===== src/rtl/ship_action_engine_if.sv =====
// ship_action_engine_if
//   Bundles the per-team game-cycle traffic between the team logic/arena and
//   the ship action engine.
//   Arena -> engine (master drives): step, x_a, y_a, attempt_fire,
//     attempt_shield, attempt_cloak, fire_dir, hit.
//   Engine -> arena (slave drives): x, y, energy, destroyed, shield_up,
//     cloaked, bullet_active, bullet_x, bullet_y, bullet_dir.
//   Every per-ship signal is an unpacked array indexed [NUM_SHIPS-1:0].
interface ship_action_engine_if #(
  parameter int NUM_SHIPS = 3
);
  logic              step;
  logic signed [3:0] x_a            [NUM_SHIPS-1:0];
  logic signed [3:0] y_a            [NUM_SHIPS-1:0];
  logic              attempt_fire   [NUM_SHIPS-1:0];
  logic              attempt_shield [NUM_SHIPS-1:0];
  logic              attempt_cloak  [NUM_SHIPS-1:0];
  logic [1:0]        fire_dir       [NUM_SHIPS-1:0];
  logic              hit            [NUM_SHIPS-1:0];

  logic signed [7:0] x              [NUM_SHIPS-1:0];
  logic signed [7:0] y              [NUM_SHIPS-1:0];
  logic [7:0]        energy         [NUM_SHIPS-1:0];
  logic              destroyed      [NUM_SHIPS-1:0];
  logic              shield_up      [NUM_SHIPS-1:0];
  logic              cloaked        [NUM_SHIPS-1:0];
  logic              bullet_active  [NUM_SHIPS-1:0];
  logic signed [7:0] bullet_x       [NUM_SHIPS-1:0];
  logic signed [7:0] bullet_y       [NUM_SHIPS-1:0];
  logic [1:0]        bullet_dir     [NUM_SHIPS-1:0];

  modport master (
    output step, x_a, y_a, attempt_fire, attempt_shield, attempt_cloak,
           fire_dir, hit,
    input  x, y, energy, destroyed, shield_up, cloaked, bullet_active,
           bullet_x, bullet_y, bullet_dir
  );

  modport slave (
    input  step, x_a, y_a, attempt_fire, attempt_shield, attempt_cloak,
           fire_dir, hit,
    output x, y, energy, destroyed, shield_up, cloaked, bullet_active,
           bullet_x, bullet_y, bullet_dir
  );
endinterface


===== src/rtl/ship_action_engine.sv =====
// ship_action_engine
//   Game-side model of one team's ships. On every single-clock `step` pulse
//   each live ship arbitrates its fire/cloak/shield requests against its
//   energy, integrates acceleration into velocity and position, advances its
//   bullet and applies enemy hits. All outputs come straight from registers
//   and are valid the cycle after the step.
// Ports
//   clk    : clock
//   reset  : synchronous, active-high; wins over step
//   bus    : ship_action_engine_if.slave (requests in, ship/bullet state out)
module ship_action_engine #(
  parameter int NUM_SHIPS    = 3,
  parameter int MAX_ACCEL    = 4,
  parameter int MAX_SPEED    = 16,
  parameter int BOARD_LIMIT  = 64,
  parameter int MAX_ENERGY   = 80,
  parameter int RECOUP       = 15,
  parameter int FIRE_COST    = 30,
  parameter int CLOAK_COST   = 15,
  parameter int SHIELD_COST  = 25,
  parameter int BULLET_SPEED = 9,
  parameter int BULLET_TIME  = 6,
  parameter int INIT_X       = -40
) (
  input logic                clk,
  input logic                reset,
  ship_action_engine_if.slave bus
);

  localparam logic signed [8:0] ACC_LIM  = 9'(MAX_ACCEL);
  localparam logic signed [8:0] SPD_LIM  = 9'(MAX_SPEED);
  localparam logic signed [8:0] POS_LIM  = 9'(BOARD_LIMIT);
  localparam logic signed [7:0] POS_SAT  = 8'sd127;
  localparam logic signed [7:0] X_RESET  = 8'(INIT_X);
  localparam logic signed [7:0] B_STEP   = 8'(BULLET_SPEED);
  localparam logic [8:0]        E_MAX    = 9'(MAX_ENERGY);
  localparam logic [7:0]        E_MAX8   = 8'(MAX_ENERGY);
  localparam logic [8:0]        E_RECOUP = 9'(RECOUP);
  localparam logic [8:0]        E_FIRE   = 9'(FIRE_COST);
  localparam logic [8:0]        E_CLOAK  = 9'(CLOAK_COST);
  localparam logic [8:0]        E_SHIELD = 9'(SHIELD_COST);
  localparam logic [2:0]        LIFE_INIT = 3'(BULLET_TIME);

  localparam logic [1:0] DIR_RIGHT = 2'd0;
  localparam logic [1:0] DIR_DOWN  = 2'd1;
  localparam logic [1:0] DIR_LEFT  = 2'd2;
  localparam logic [1:0] DIR_UP    = 2'd3;

  // Symmetric clamp to [-lim, +lim].
  function automatic logic signed [8:0] clamp9(input logic signed [8:0] v,
                                               input logic signed [8:0] lim);
    logic signed [8:0] r;
    if (v > lim) begin
      r = lim;
    end else if (v < -lim) begin
      r = -lim;
    end else begin
      r = v;
    end
    return r;
  endfunction

  // True once a coordinate has left the playing field.
  function automatic logic off_board(input logic signed [8:0] p);
    return (p > POS_LIM) || (p < -POS_LIM);
  endfunction

  // Off-board coordinates are pinned to +/-127 so the stored value stays
  // unambiguous in 8 bits; on-board values fit without loss.
  function automatic logic signed [7:0] store_pos(input logic signed [8:0] p);
    logic signed [7:0] r;
    if (p > POS_LIM) begin
      r = POS_SAT;
    end else if (p < -POS_LIM) begin
      r = -POS_SAT;
    end else begin
      r = p[7:0];
    end
    return r;
  endfunction

  for (genvar i = 0; i < NUM_SHIPS; i++) begin : g_ship
    localparam logic signed [7:0] Y_RESET = 8'((i - 1) * 16);

    logic signed [7:0] x_r, y_r, bullet_x_r, bullet_y_r;
    logic signed [8:0] vx_r, vy_r;
    logic [7:0]        energy_r;
    logic [1:0]        bullet_dir_r;
    logic [2:0]        life_r;
    logic              destroyed_r, shield_up_r, cloaked_r, bullet_active_r;

    logic              fire_grant_s, cloak_grant_s, shield_grant_s, kill_s;
    logic [8:0]        energy_a_s, energy_b_s, energy_c_s, energy_sum_s;
    logic [7:0]        energy_n_s;
    logic signed [8:0] ax_s, ay_s, vx_n_s, vy_n_s, px_s, py_s;
    logic signed [7:0] x_n_s, y_n_s, bullet_x_n_s, bullet_y_n_s;
    logic [1:0]        bullet_dir_n_s;
    logic [2:0]        life_n_s;
    logic              bullet_active_n_s, shield_up_n_s, cloaked_n_s;

    // Next-state computation for one ship, assuming a step is taken.
    always_comb begin
      // Grants in priority order, each charged against what the earlier
      // grants left over; fire additionally needs the bullet slot free.
      fire_grant_s   = bus.attempt_fire[i] && !bullet_active_r &&
                       ({1'b0, energy_r} >= E_FIRE);
      energy_a_s     = {1'b0, energy_r} - (fire_grant_s ? E_FIRE : 9'd0);
      cloak_grant_s  = bus.attempt_cloak[i] && (energy_a_s >= E_CLOAK);
      energy_b_s     = energy_a_s - (cloak_grant_s ? E_CLOAK : 9'd0);
      shield_grant_s = bus.attempt_shield[i] && (energy_b_s >= E_SHIELD);
      energy_c_s     = energy_b_s - (shield_grant_s ? E_SHIELD : 9'd0);
      energy_sum_s   = energy_c_s + E_RECOUP;
      if (energy_sum_s > E_MAX) begin
        energy_n_s = E_MAX8;
      end else begin
        energy_n_s = energy_sum_s[7:0];
      end

      ax_s   = clamp9($signed({{5{bus.x_a[i][3]}}, bus.x_a[i]}), ACC_LIM);
      ay_s   = clamp9($signed({{5{bus.y_a[i][3]}}, bus.y_a[i]}), ACC_LIM);
      vx_n_s = clamp9(vx_r + ax_s, SPD_LIM);
      vy_n_s = clamp9(vy_r + ay_s, SPD_LIM);
      px_s   = $signed({x_r[7], x_r}) + vx_n_s;
      py_s   = $signed({y_r[7], y_r}) + vy_n_s;
      x_n_s  = store_pos(px_s);
      y_n_s  = store_pos(py_s);

      // Shield protects only if it was already up before this step.
      kill_s = off_board(px_s) || off_board(py_s) ||
               (bus.hit[i] && !shield_up_r);

      shield_up_n_s     = shield_grant_s;
      cloaked_n_s       = cloak_grant_s;
      bullet_active_n_s = bullet_active_r;
      bullet_x_n_s      = bullet_x_r;
      bullet_y_n_s      = bullet_y_r;
      bullet_dir_n_s    = bullet_dir_r;
      life_n_s          = life_r;

      // A grant only happens with the slot empty, so it never races expiry.
      if (fire_grant_s) begin
        bullet_active_n_s = 1'b1;
        bullet_x_n_s      = x_n_s;
        bullet_y_n_s      = y_n_s;
        bullet_dir_n_s    = bus.fire_dir[i];
        life_n_s          = LIFE_INIT;
      end else if (bullet_active_r) begin
        life_n_s = life_r - 3'd1;
        if (life_r == 3'd1) begin
          bullet_active_n_s = 1'b0;
        end else begin
          case (bullet_dir_r)
            DIR_RIGHT: bullet_x_n_s = bullet_x_r + B_STEP;
            DIR_DOWN:  bullet_y_n_s = bullet_y_r - B_STEP;
            DIR_LEFT:  bullet_x_n_s = bullet_x_r - B_STEP;
            DIR_UP:    bullet_y_n_s = bullet_y_r + B_STEP;
            default:   bullet_x_n_s = bullet_x_r;
          endcase
        end
      end else begin
        bullet_active_n_s = 1'b0;
      end

      // A ship destroyed this step leaves no shield, cloak, bullet or motion.
      if (kill_s) begin
        vx_n_s            = 9'sd0;
        vy_n_s            = 9'sd0;
        shield_up_n_s     = 1'b0;
        cloaked_n_s       = 1'b0;
        bullet_active_n_s = 1'b0;
      end else begin
        bullet_dir_n_s = bullet_dir_n_s;
      end
    end

    // Ship state registers; destroyed ships and idle cycles hold everything.
    always_ff @(posedge clk) begin
      if (reset) begin
        x_r             <= X_RESET;
        y_r             <= Y_RESET;
        vx_r            <= 9'sd0;
        vy_r            <= 9'sd0;
        energy_r        <= E_MAX8;
        destroyed_r     <= 1'b0;
        shield_up_r     <= 1'b0;
        cloaked_r       <= 1'b0;
        bullet_active_r <= 1'b0;
        bullet_x_r      <= 8'sd0;
        bullet_y_r      <= 8'sd0;
        bullet_dir_r    <= 2'd0;
        life_r          <= 3'd0;
      end else if (bus.step && !destroyed_r) begin
        x_r             <= x_n_s;
        y_r             <= y_n_s;
        vx_r            <= vx_n_s;
        vy_r            <= vy_n_s;
        energy_r        <= energy_n_s;
        destroyed_r     <= kill_s;
        shield_up_r     <= shield_up_n_s;
        cloaked_r       <= cloaked_n_s;
        bullet_active_r <= bullet_active_n_s;
        bullet_x_r      <= bullet_x_n_s;
        bullet_y_r      <= bullet_y_n_s;
        bullet_dir_r    <= bullet_dir_n_s;
        life_r          <= life_n_s;
      end
    end

    assign bus.x[i]             = x_r;
    assign bus.y[i]             = y_r;
    assign bus.energy[i]        = energy_r;
    assign bus.destroyed[i]     = destroyed_r;
    assign bus.shield_up[i]     = shield_up_r;
    assign bus.cloaked[i]       = cloaked_r;
    assign bus.bullet_active[i] = bullet_active_r;
    assign bus.bullet_x[i]      = bullet_x_r;
    assign bus.bullet_y[i]      = bullet_y_r;
    assign bus.bullet_dir[i]    = bullet_dir_r;
  end

endmodule


===== src/flat_wrapper.sv =====
// flat-port wrapper written by rule: the top's interface ports become plain ports
module ship_action_engine_flat 
#(
  parameter int NUM_SHIPS    = 3,
  parameter int MAX_ACCEL    = 4,
  parameter int MAX_SPEED    = 16,
  parameter int BOARD_LIMIT  = 64,
  parameter int MAX_ENERGY   = 80,
  parameter int RECOUP       = 15,
  parameter int FIRE_COST    = 30,
  parameter int CLOAK_COST   = 15,
  parameter int SHIELD_COST  = 25,
  parameter int BULLET_SPEED = 9,
  parameter int BULLET_TIME  = 6,
  parameter int INIT_X       = -40
)
  (clk, reset, bus_step, bus_x_a, bus_y_a, bus_attempt_fire, bus_attempt_shield, bus_attempt_cloak, bus_fire_dir, bus_hit, bus_x, bus_y, bus_energy, bus_destroyed, bus_shield_up, bus_cloaked, bus_bullet_active, bus_bullet_x, bus_bullet_y, bus_bullet_dir);
  ship_action_engine_if #(.NUM_SHIPS(NUM_SHIPS)) bus_i ();
  input logic clk;
  input logic reset;
  input wire logic [$bits(bus_i.step)-1:0] bus_step;
  input wire logic [$bits(bus_i.x_a)-1:0] bus_x_a;
  input wire logic [$bits(bus_i.y_a)-1:0] bus_y_a;
  input wire logic [$bits(bus_i.attempt_fire)-1:0] bus_attempt_fire;
  input wire logic [$bits(bus_i.attempt_shield)-1:0] bus_attempt_shield;
  input wire logic [$bits(bus_i.attempt_cloak)-1:0] bus_attempt_cloak;
  input wire logic [$bits(bus_i.fire_dir)-1:0] bus_fire_dir;
  input wire logic [$bits(bus_i.hit)-1:0] bus_hit;
  output wire logic [$bits(bus_i.x)-1:0] bus_x;
  output wire logic [$bits(bus_i.y)-1:0] bus_y;
  output wire logic [$bits(bus_i.energy)-1:0] bus_energy;
  output wire logic [$bits(bus_i.destroyed)-1:0] bus_destroyed;
  output wire logic [$bits(bus_i.shield_up)-1:0] bus_shield_up;
  output wire logic [$bits(bus_i.cloaked)-1:0] bus_cloaked;
  output wire logic [$bits(bus_i.bullet_active)-1:0] bus_bullet_active;
  output wire logic [$bits(bus_i.bullet_x)-1:0] bus_bullet_x;
  output wire logic [$bits(bus_i.bullet_y)-1:0] bus_bullet_y;
  output wire logic [$bits(bus_i.bullet_dir)-1:0] bus_bullet_dir;
  assign bus_i.step = bus_step;
  assign bus_i.x_a = {>>{bus_x_a}};
  assign bus_i.y_a = {>>{bus_y_a}};
  assign bus_i.attempt_fire = {>>{bus_attempt_fire}};
  assign bus_i.attempt_shield = {>>{bus_attempt_shield}};
  assign bus_i.attempt_cloak = {>>{bus_attempt_cloak}};
  assign bus_i.fire_dir = {>>{bus_fire_dir}};
  assign bus_i.hit = {>>{bus_hit}};
  assign bus_x = {>>{bus_i.x}};
  assign bus_y = {>>{bus_i.y}};
  assign bus_energy = {>>{bus_i.energy}};
  assign bus_destroyed = {>>{bus_i.destroyed}};
  assign bus_shield_up = {>>{bus_i.shield_up}};
  assign bus_cloaked = {>>{bus_i.cloaked}};
  assign bus_bullet_active = {>>{bus_i.bullet_active}};
  assign bus_bullet_x = {>>{bus_i.bullet_x}};
  assign bus_bullet_y = {>>{bus_i.bullet_y}};
  assign bus_bullet_dir = {>>{bus_i.bullet_dir}};
  ship_action_engine #(.NUM_SHIPS(NUM_SHIPS), .MAX_ACCEL(MAX_ACCEL), .MAX_SPEED(MAX_SPEED), .BOARD_LIMIT(BOARD_LIMIT), .MAX_ENERGY(MAX_ENERGY), .RECOUP(RECOUP), .FIRE_COST(FIRE_COST), .CLOAK_COST(CLOAK_COST), .SHIELD_COST(SHIELD_COST), .BULLET_SPEED(BULLET_SPEED), .BULLET_TIME(BULLET_TIME), .INIT_X(INIT_X)) u_core (.clk(clk), .reset(reset), .bus(bus_i));
endmodule

===== config.mk =====
export PLATFORM = asap7
export DESIGN_NAME = ship_action_engine_flat
export DESIGN_NICKNAME = d
export VERILOG_FILES = /design/src/rtl/ship_action_engine_if.sv /design/src/rtl/ship_action_engine.sv /design/src/flat_wrapper.sv
export SDC_FILE = /design/constraint.sdc
export NUM_CORES = 1
export LEC_CHECK = 0
export BUFFER_PORTS_ARGS = -buffer_cell BUFx2_ASAP7_75t_R
export CAP_MARGIN = 10
export CORE_MARGIN = 3
export CORE_UTILIZATION = 59
export CORNER = TC
export CTS_BUF_LIST = BUFx8_ASAP7_75t_R
export CTS_CLUSTER_DIAMETER = 25
export CTS_CLUSTER_SIZE = 40
export DETAILED_ROUTE_END_ITERATION = 8
export GPL_ROUTABILITY_DRIVEN = 0
export PLACE_DENSITY = 0.79
export SLEW_MARGIN = 20
export SYNTH_ARGS = -nofsm -noshare
export SYNTH_HDL_FRONTEND = slang
export SYNTH_SLANG_ARGS = --single-unit

===== constraint.sdc =====
# times in ps, capacitances in fF
create_clock -name clk -period 2340 [get_ports clk]
set_input_delay 117 -clock clk [delete_from_list [all_inputs] [get_ports clk]]
set_output_delay 117 -clock clk [all_outputs]
set_load 3 [all_outputs]

==> results.yml, run 1 <==
critical_path:
  r2r.worst_path.cells: 32
  worstPathMaxFanout: 8
  r2r_setup_slack_ps: 1175
  worst_setup_path_endpoint: "u_core.g_ship[0].vy_r[3]"
  setup.worst_path.start: "bus_x_a[3]"
  worst_setup_path_end_kind: "register"
  slowest_stage: "FAx1"
  reg2reg_from: "u_core.g_ship[0].vx_r[0]"
  cp_common_cell: "FAx1"
  rr_endpoint: "u_core.g_ship[0].vy_r[3]"
  critPathRequiredTime_ps: 2390
  timing.critical_path.slowest_cell_delay_ps: 107
  timing.critical_path.from_type: "primary input"
  critical_path_arrival_ps: 1264
  setup.worst_path.class: "in -> reg"
clock_tree:
  cts_tree: "built"
  cts_num_sinks: 180
  root_buffer: "BUFx8"
  holdBufCountCts: 0
  cts.path.max_buffers: 2
  clk_transition_reported_paths_ps: 17
  ctsResizeCount: 0
  htree_num_levels: 4
  cts-buffers-inserted: 17
  cts_post_setup_buffers_inserted: 0
  clk-insertion-delay-late_ps: 70
power_and_ir_drop:
  pwr-share-seq: 0.289
  power_frac_clock: 0.152
  power_frac_comb: 0.559
  netSwitchingPower_w: 0.000181
  power_leakage_nw: 219
  power.density_cell_area_nw_per_um2: 1730
  p_int_w: 0.000254
  sw_frac_of_total: 0.417
  vdd_drop_max_uv: 544
job:
  timing.max_cap.violations: 0
placement:
  placed_area_um2: 248
  post_placement_worst_setup_slack_ps: 1062
  placedCellCount: 2222
  io_buffers: 179
  post-dp-hpwl_mm: 4.46
timing:
  timing.final.max_slew_violations: 0
  fmaxAchievable_ghz: 0.824
  clock_skew_ps: 5.82
  rsz0062_at_grt: "false"
  layout_setup_ws_ps: 1127
  whs_ps: 52.7
  timing.slew.headroom: 0.299
  setup-violations-final: 0
  timing_hold_violations_final: 0
  final_total_negative_setup_slack_ps: 0
  time_the_worst_path_needs_with_i_o_delays_and_setup_ps: 1213
  timing.final.crit_share: 0.518
  max_slew.worst_pin.slew_ps: 224
route:
  post_drt_wl_per_cell_um: 2.51
  ant_nets: 0
  drt_drc_violations_left: 0
  firstDrtPassIters: 4
  via_count: 18900
  initial_drt_markers: 519
  via_per_inst: 8.36
  drt-total-wl_mm: 5.66
logic_synthesis:
  yosysWarningCount: 1
  synth.area.top_cells: "DFFHQNx1 (22%), AO21x1 (7.8%), XNOR2x2 (6.8%)"
  syn_inst: 2010
  synthesized_cell_area_um2: 239
  syn-mean-instance-area_um2: 0.119
  synthDominantCellAreaShare: 0.220
  synthDominantAreaCellType: "DFFHQNx1"
  ys_seq_elements: 180
  synth_cell_types: 44
  yosysSeqAreaShare: 0.220
grt:
  m4_usage: 0.0370
  grt_max_degree: 50
  total_overflow_reported_by_the_global_router: 0
  vias_in_the_first_global_route: 16800
  m3_usage: 0.197
  m2_usage: 0.217
  highest_utilization_routing_layer_at_the_global_route_stage: "M2"
  groute.usage.overall: 0.0977
  global_route_wire_length_before_repair_mm: 8.75
finish:
  non_filler_cell_area_final_um2: 252
  fillerInstances: 2127
  nNetsFinal: 2202
  finish.cell_count_without_fillers: 2255
  num_antenna_cells: 0
  drive_above_1_share: 0.363
  area_growth_syn_to_layout_pct: 5.72
die:
  die_area_um2: 682
  floorplan.io_pins: 183
  initial_core_util: 0.604
  die_w_um: 26.1
  num_rows: 73
  die_height_um: 26.1
  core_um2: 395
status:
  outcome: "complete, no violations"
worst_hold_path:
  hold_path_class: "reg -> reg"
## kinds of logic (layout without fill, tap and decap cells)
family,after synthesis,count (layout),synth area share
buffers and inverters,407,504,0.0908
adder cells (fa/ha/maj),76,76,0.0601
other,1,3,0.000183
XOR/XNOR,123,123,0.0828
flip-flops,180,180,0.220
AND/OR/NAND/NOR,525,525,0.204
AO/OA/AOI/OAI,698,698,0.342
## worst max-delay path, delay by kind of cell
kind,cells,cell delay [ps]
xor gates and xnor gates,1,39
AOI/OAI and AO/OA,10,284
and+or+nand+nor,8,289
buffers and inverters,5,123
adders and majority gates,9,402
## Yosys cell counts
cell type	count
OA222x2	1
OR4x1	37
AO211x2	6
AND4x1	16
AO221x1	24
OA211x2	88
XOR2x2	20
AND3x1	46
NOR2x1	56
OR4x2	1
BUFx3	2
OAI21x1	45
BUFx2	115
MAJx2	16
OA31x2	13
NOR3x1	10
NAND2x1	109
XNOR2x2	101
DFFHQNx1	180
AOI21x1	44
FAx1	60
OR3x1	71
OA21x2	124
AO32x1	42
OR2x2	48
OA221x2	1
TIELOx1	1
OA22x2	6
BUFx6f	4
OA33x2	1
AO22x1	10
AO31x2	21
AOI22x1	8
AO33x2	2
OAI22x1	32
AOI211x1	14
AND5x1	9
AO21x1	212
XNOR2x1	2
AOI221x1	4
OR5x1	15
AND2x2	99
NAND3x1	8
INVx1	286
## metrics by stage
stage                     power (W)  utilization
after floorplan            0.000340            -
after global placement     0.000368        0.626
after detailed placement   0.000371        0.627
after CTS                  0.000435        0.638
after global routing       0.000450        0.639
final                      0.000435        0.639
## placed cells by master (no fill, tap or decap), drive strengths merged, types with 20 or more instances in the layout
cell	count
OA211	88
OA21	124
OR2	48
AOI21	44
BUF	208
XNOR2	103
NAND2	109
AND2	99
AO31	21
AO21	212
AO32	42
OR4	38
AND3	46
FA	60
XOR2	20
DFFHQN	180
OR3	71
OAI22	32
AO221	24
NOR2	56
INV	296
OAI21	45
## per-layer routing
metal | share of wire | wire, um
M2 | 0.35 | 1980
M3 | 0.49 | 2760
M4 | 0.13 | 747
M5 | 0.029 | 163
M6 | 0.00071 | 4
M7 | 0 | 0
## final cells by class
class	count	area, um2	area share
clock buffer	21	3.67	0.0146
timing repair buffer	187	14.0	0.0557
tie	3	0.131	0.000520
inverter	286	12.5	0.0497
tap	146	4.26	0.0169
sequential	180	52.5	0.208
multi-input combinational	1422	164	0.652
clock inverter	10	0.700	0.00278
## sequential cells by signal, summed over array words and instances, names as in the netlist
signal                         count
u_core.g_ship.energy_r            21
u_core.g_ship.bullet_x_r          24
u_core.g_ship.destroyed_r          3
u_core.g_ship.life_r               9
u_core.g_ship.x_r                 24
u_core.g_ship.cloaked_r            3
u_core.g_ship.vx_r                18
u_core.g_ship.shield_up_r          3
u_core.g_ship.bullet_active_r      3
u_core.g_ship.bullet_dir_r         6
u_core.g_ship.bullet_y_r          24
u_core.g_ship.vy_r                18
u_core.g_ship.y_r                 24
## worst min path at each step
stage                             startpoint                       end  slack, ps  cells past startpoint
floorplan           u_core.g_ship[2].vx_r[0]  u_core.g_ship[2].vx_r[0]         51                      1
global placement    u_core.g_ship[2].vx_r[0]  u_core.g_ship[2].vx_r[0]         53                      1
detailed placement  u_core.g_ship[2].vx_r[0]  u_core.g_ship[2].vx_r[0]         53                      1
CTS                 u_core.g_ship[2].vx_r[0]  u_core.g_ship[2].vx_r[0]         53                      1
global route        u_core.g_ship[2].vy_r[1]  u_core.g_ship[2].vy_r[1]         55                      1
finish              u_core.g_ship[2].vx_r[0]  u_core.g_ship[2].vx_r[0]         53                      1
## power groups by stage
stage | Sequential, W | Clock (W) | Combinational (W)
5_1_grt | 0.000127 | 0.0000690 | 0.000254
2_1_floorplan | 0.000122 | 0 | 0.000219
3_5_place_dp | 0.000129 | 0 | 0.000242
4_1_cts | 0.000126 | 0.0000663 | 0.000243
6_report | 0.000126 | 0.0000660 | 0.000243
3_3_place_gp | 0.000129 | 0 | 0.000239
No activity file was read; power rests on OpenSTA's default activity.
==> inputs of run 2 (changes only) <==
--- a/config.mk
+++ b/config.mk
@@ -8,7 +8,7 @@
 export BUFFER_PORTS_ARGS = -buffer_cell BUFx2_ASAP7_75t_R
 export CAP_MARGIN = 10
 export CORE_MARGIN = 3
-export CORE_UTILIZATION = 59
+export CORE_UTILIZATION = 56
 export CORNER = TC
 export CTS_BUF_LIST = BUFx8_ASAP7_75t_R
 export CTS_CLUSTER_DIAMETER = 25
==> constraint.sdc (replaced) <==
# times in ps, capacitances in fF
create_clock -name clk -period 1100 [get_ports clk]
set_input_delay 55 -clock clk [delete_from_list [all_inputs] [get_ports clk]]
set_output_delay 55 -clock clk [all_outputs]
set_load 3 [all_outputs]
==> results.yml, run 2 (synthesis results as in run 1) <==
clock_tree:
  clk-insertion-delay-late_ps: 69
  clk_transition_reported_paths_ps: 19
  ctsResizeCount: 0
  htree_num_levels: 4
  cts-buffers-inserted: 17
  holdBufCountCts: 0
  cts_post_setup_buffers_inserted: 0
  cts.path.max_buffers: 2
  cts_tree: "built"
  cts_num_sinks: 180
  root_buffer: "BUFx8"
worst_hold_path:
  hold_path_class: "in -> reg"
  worstHoldStart: "bus_fire_dir[4]"
  number_of_cells_on_the_worst_hold_path: 2
  whs_endpoint: "u_core.g_ship[2].bullet_dir_r[0]"
die:
  floorplan.io_pins: 183
  die_w_um: 26.6
  die_height_um: 26.6
  core_um2: 417
  num_rows: 75
  initial_core_util: 0.573
  die_area_um2: 710
route:
  m3_length_mm: 2.80
  ant_nets: 0
  via_count: 18800
  m4_length_um: 667
  initial_drt_markers: 567
  drt_drc_violations_left: 0
  drt-total-wl_mm: 5.66
  dr.max_layer_used: "M6"
  m2_wl_mm: 2.01
  firstDrtPassIters: 5
  post_drt_wl_per_cell_um: 2.49
  via_per_inst: 8.27
timing:
  setup-violations-final: 0
  whs_ps: 18.2
  timing.final.crit_share: 0.959
  fmaxAchievable_ghz: 0.948
  timing_hold_violations_final: 0
  rsz0062_at_grt: "false"
  timing.final.max_slew_violations: 0
  clock_skew_ps: 6.07
  max_slew.worst_pin.slew_ps: 222
  final_total_negative_setup_slack_ps: 0
  timing.slew.headroom: 0.305
  time_the_worst_path_needs_with_i_o_delays_and_setup_ps: 1055
job:
  timing.max_cap.violations: 0
critical_path:
  worstPathMaxFanout: 11
  worst_setup_path_end_kind: "register"
  setup.worst_path.class: "reg -> reg"
  r2r.worst_path.cells: 27
  timing.critical_path.from_type: "register"
  critical_path_arrival_ps: 1108
  slowest_stage: "FAx1"
  rr_endpoint: "u_core.g_ship[1].vx_r[0]"
  worst-path-buf-inv: 3
  timing.critical_path.slowest_cell_delay_ps: 97
  reg2reg_from: "u_core.g_ship[1].vy_r[0]"
  cp_common_cell: "FAx1"
  path_delay_family: "adder cells"
  r2r_setup_slack_ps: 45
  critPathRequiredTime_ps: 1154
finish:
  num_antenna_cells: 0
  area_growth_syn_to_layout_pct: 6.45
  most_frequent_standard_cell_in_the_layout_excluding_fill_and_tap_cells: "INVx1"
  drive_above_1_share: 0.371
  layout.cells.most_common_list: "INVx1 (284), AO21x1 (212), DFFHQNx1 (180)"
  nNetsFinal: 2213
status:
  outcome: "complete, no violations"
placement:
  post-dp-hpwl_mm: 4.52
  io_buffers: 179
power_and_ir_drop:
  power_leakage_nw: 221
  power.density_cell_area_nw_per_um2: 3640
  vdd_drop_max_uv: 1320
grt:
  vias_in_the_first_global_route: 16900
  global_route_wire_length_before_repair_mm: 8.71
  grt_max_degree: 56
  total_overflow_reported_by_the_global_router: 0
  groute.usage.overall: 0.0930
[run 2: how the worst max path moves through the flow]
stage,slack (ps),startpoint,cells past startpoint,end
2_1_floorplan,0.7,bus_y_a[11],32,u_core.g_ship[2].shield_up_r
3_3_place_gp,28,bus_y_a[3],27,u_core.g_ship[0].vy_r[4]
3_5_place_dp,9,bus_x_a[7],28,u_core.g_ship[1].vx_r[0]
4_1_cts,48,u_core.g_ship[0].vx_r[0],33,u_core.g_ship[0].vy_r[4]
5_1_grt,7,u_core.g_ship[1].vy_r[0],27,u_core.g_ship[1].vx_r[0]
6_report,45,u_core.g_ship[1].vy_r[0],27,u_core.g_ship[1].vx_r[0]
[run 2: cell type report]
type	instances	area (um2)
clock buffers	17	2.97
multi-input cells	1422	165
tie cells	3	0.131
inverters	286	12.5
well taps	150	4.37
repair buffers	198	14.8
flip-flops and latches	180	52.5
clock inverters	15	1.71
fillers	2195	163
[run 2: where the power goes]
group	switching (W)	total [W]	internal, W
combinational	0.000277	0.000519	0.000241
clock	0.0000783	0.000137	0.0000589
sequential	0.0000358	0.000268	0.000232
total	0.000391	0.000924	0.000532
[run 2: worst reg2reg max path: stages, from the launching register on]
cell and delay [ps]:
DFFHQNx1 49, INVx1 27, AND3x1 41, FAx1 36, MAJx2 40, AO22x1 33, OA21x2 28, OA21x2 30
FAx1 41, INVx1 21, OA211x2 29, AND4x1 40, OR2x2 35, NAND2x1 18, FAx1 41, AND2x2 30
MAJx2 24, AOI22x1 14, FAx1 31, FAx1 33, FAx1 37, FAx1 97, INVx1 29, OR5x1 52
OA31x2 35, OR4x1 56, NOR3x1 48, AO32x1 44
[run 2: routing by layer]
metal	global-route usage	up-vias
M3	0.192	1177
M6	0	0
M4	0.0290	152
M7	0	-
M5	0.0221	2
M2	0.207	10400
M1	-	7080
[run 2: through the flow]
step	worst slack (ps)	power, W	util	instances	area [um2]
after floorplan	0.661	0.000725	-	2012	239
after global placement	28.0	0.000785	0.598	2238	249
after detailed placement	8.72	0.000792	0.598	2239	249
after CTS	47.5	0.000923	0.610	2271	254
after global routing	7.01	0.000955	0.610	2271	254
final	45.5	0.000924	0.610	2271	254
==> inputs of run 3 (changes only) <==
--- a/config.mk
+++ b/config.mk
@@ -5,13 +5,12 @@
 export SDC_FILE = /design/constraint.sdc
 export NUM_CORES = 1
 export LEC_CHECK = 0
-export BUFFER_PORTS_ARGS = -buffer_cell BUFx2_ASAP7_75t_R
+export BUFFER_PORTS_ARGS = -buffer_cell BUFx4_ASAP7_75t_R
 export CAP_MARGIN = 10
 export CORE_MARGIN = 3
 export CORE_UTILIZATION = 56
 export CORNER = TC
 export CTS_BUF_LIST = BUFx8_ASAP7_75t_R
-export CTS_CLUSTER_DIAMETER = 25
 export CTS_CLUSTER_SIZE = 40
 export DETAILED_ROUTE_END_ITERATION = 8
 export GPL_ROUTABILITY_DRIVEN = 0
==> results.yml, run 3 (synthesis results as in run 1) <==
status:
  outcome: "complete, no violations"
critical_path:
  critPathRequiredTime_ps: 1154
  worst_setup_path_endpoint: "u_core.g_ship[1].vx_r[0]"
  r2r.worst_path.cells: 27
  reg2reg_from: "u_core.g_ship[1].vy_r[0]"
  setup.worst_path.start: "u_core.g_ship[1].vy_r[0]"
  critical_path_arrival_ps: 1103
  r2r_setup_slack_ps: 51
  setup.worst_path.class: "reg -> reg"
  timing.critical_path.from_type: "register"
  rr_endpoint: "u_core.g_ship[1].vx_r[0]"
  worstPathMaxFanout: 11
  worst_setup_path_end_kind: "register"
power_and_ir_drop:
  p_int_w: 0.000550
  netSwitchingPower_w: 0.000393
  vdd_drop_max_uv: 1280
  power.density_cell_area_nw_per_um2: 3630
  pwr-share-seq: 0.284
  power_frac_clock: 0.149
  power_leakage_nw: 235
  sw_frac_of_total: 0.416
  power_frac_comb: 0.567
clock_tree:
  root_buffer: "BUFx8"
  cts-buffers-inserted: 17
  cts_tree: "built"
  ctsResizeCount: 0
  cts_num_sinks: 180
  clk-insertion-delay-late_ps: 69
  cts_post_setup_buffers_inserted: 0
  cts.path.max_buffers: 2
  clk_transition_reported_paths_ps: 21
  htree_num_levels: 4
  holdBufCountCts: 0
route:
  initial_drt_markers: 439
  ant_nets: 0
  firstDrtPassIters: 4
  drt-total-wl_mm: 5.63
  via_per_inst: 8.26
  drt_drc_violations_left: 0
  post_drt_wl_per_cell_um: 2.48
  via_count: 18800
timing:
  timing.final.max_slew_violations: 0
  rsz0062_at_grt: "false"
  timing_hold_violations_final: 0
  timing.slew.headroom: 0.288
  setup-violations-final: 0
  timing.final.crit_share: 0.954
  clock_skew_ps: 5.96
  fmaxAchievable_ghz: 0.953
  final_total_negative_setup_slack_ps: 0
  time_the_worst_path_needs_with_i_o_delays_and_setup_ps: 1049
  max_slew.worst_pin.slew_ps: 228
worst_hold_path:
  worstHoldStart: "bus_fire_dir[1]"
  hold_path_class: "in -> reg"
grt:
  vias_in_the_first_global_route: 16700
  grt_max_degree: 71
  global_route_wire_length_before_repair_mm: 8.69
  groute.usage.overall: 0.0925
  total_overflow_reported_by_the_global_router: 0
placement:
  io_buffers: 179
  post-dp-hpwl_mm: 4.50
die:
  core_um2: 417
  die_area_um2: 710
  initial_core_util: 0.573
  num_rows: 75
  floorplan.io_pins: 183
  die_w_um: 26.6
  die_height_um: 26.6
finish:
  most_frequent_standard_cell_in_the_layout_excluding_fill_and_tap_cells: "INVx1"
  area_growth_syn_to_layout_pct: 8.78
  drive_above_1_share: 0.371
  layout.cells.most_common_list: "INVx1 (284), AO21x1 (212), DFFHQNx1 (180)"
  num_antenna_cells: 0
  finalCoreUtilization: 0.623
  nNetsFinal: 2214
job:
  timing.max_cap.violations: 0
run 3: changes by cell type in the layout (fill, tap and decap cells not counted), moves of 2 or more:
cell | before | now
BUFx2 | 179 | 0
INVx4 | 4 | 2
BUFx6f | 1 | 3
BUFx4 | 0 | 179
run 3: critical path, cell delays in order (launching register included):
cell	delay, ps
DFFHQNx1	50
INVx1	27
AND3x1	42
FAx1	35
MAJx2	39
AO22x1	33
OA21x2	27
OA21x2	29
FAx1	41
INVx1	21
OA211x2	30
AND4x1	41
OR2x2	36
NAND2x1	17
FAx1	42
OA21x2	35
AO21x1	18
AOI22x1	14
FAx1	31
FAx1	33
FAx1	36
FAx1	95
INVx1	28
OR5x1	52
OA31x2	35
OR4x1	56
NOR3x1	46
AO32x1	41
run 3: area by class of cell:
type                            count  area [um2]
Fill cell                        2199         157
Tap cell                          150        4.37
Clock buffer                       18        3.15
Timing Repair Buffer              199        20.2
Inverter                          286        12.5
Sequential cell                   180        52.5
Clock inverter                     14        1.66
Tie cell                            3       0.131
Multi-Input combinational cell   1422         165
run 3: worst min-delay path by stage:
stage	to	slack [ps]	cells past startpoint
detailed placement	u_core.g_ship[1].cloaked_r	54	1
global route	u_core.g_ship[0].bullet_dir_r[1]	20	2
CTS	u_core.g_ship[2].bullet_dir_r[1]	21	2
finish	u_core.g_ship[0].bullet_dir_r[1]	25	2
floorplan	u_core.g_ship[2].vx_r[0]	51	1
global placement	u_core.g_ship[2].vy_r[1]	53	1
run 3: power groups by stage:
stage	sequential, W	combinational [W]	clock [W]
detailed placement	0.000275	0.000531	0
CTS	0.000268	0.000533	0.000141
finish	0.000268	0.000535	0.000140
global placement	0.000275	0.000526	0
global route	0.000270	0.000558	0.000146
floorplan	0.000259	0.000466	0
run 3: per-stage QoR:
stage	cells	power (W)	hold WS, ps	area, um2	setup WS, ps
global placement	2237	0.000801	52.6	254	33.1
floorplan	2012	0.000725	50.8	239	0.661
global route	2272	0.000974	19.7	259	14.3
CTS	2270	0.000942	21.3	259	59.1
finish	2272	0.000943	24.7	259	51.1
detailed placement	2238	0.000807	53.7	254	12.0
run 3: per-layer routing:
metal	track usage	wire length, um	vias to the layer above
M6	0	0	0
M3	0.194	2840	1196
M5	0.0187	145	0
M7	0	0	-
M2	0.205	1980	10400
M1	-	-	7084
M4	0.0291	669	145
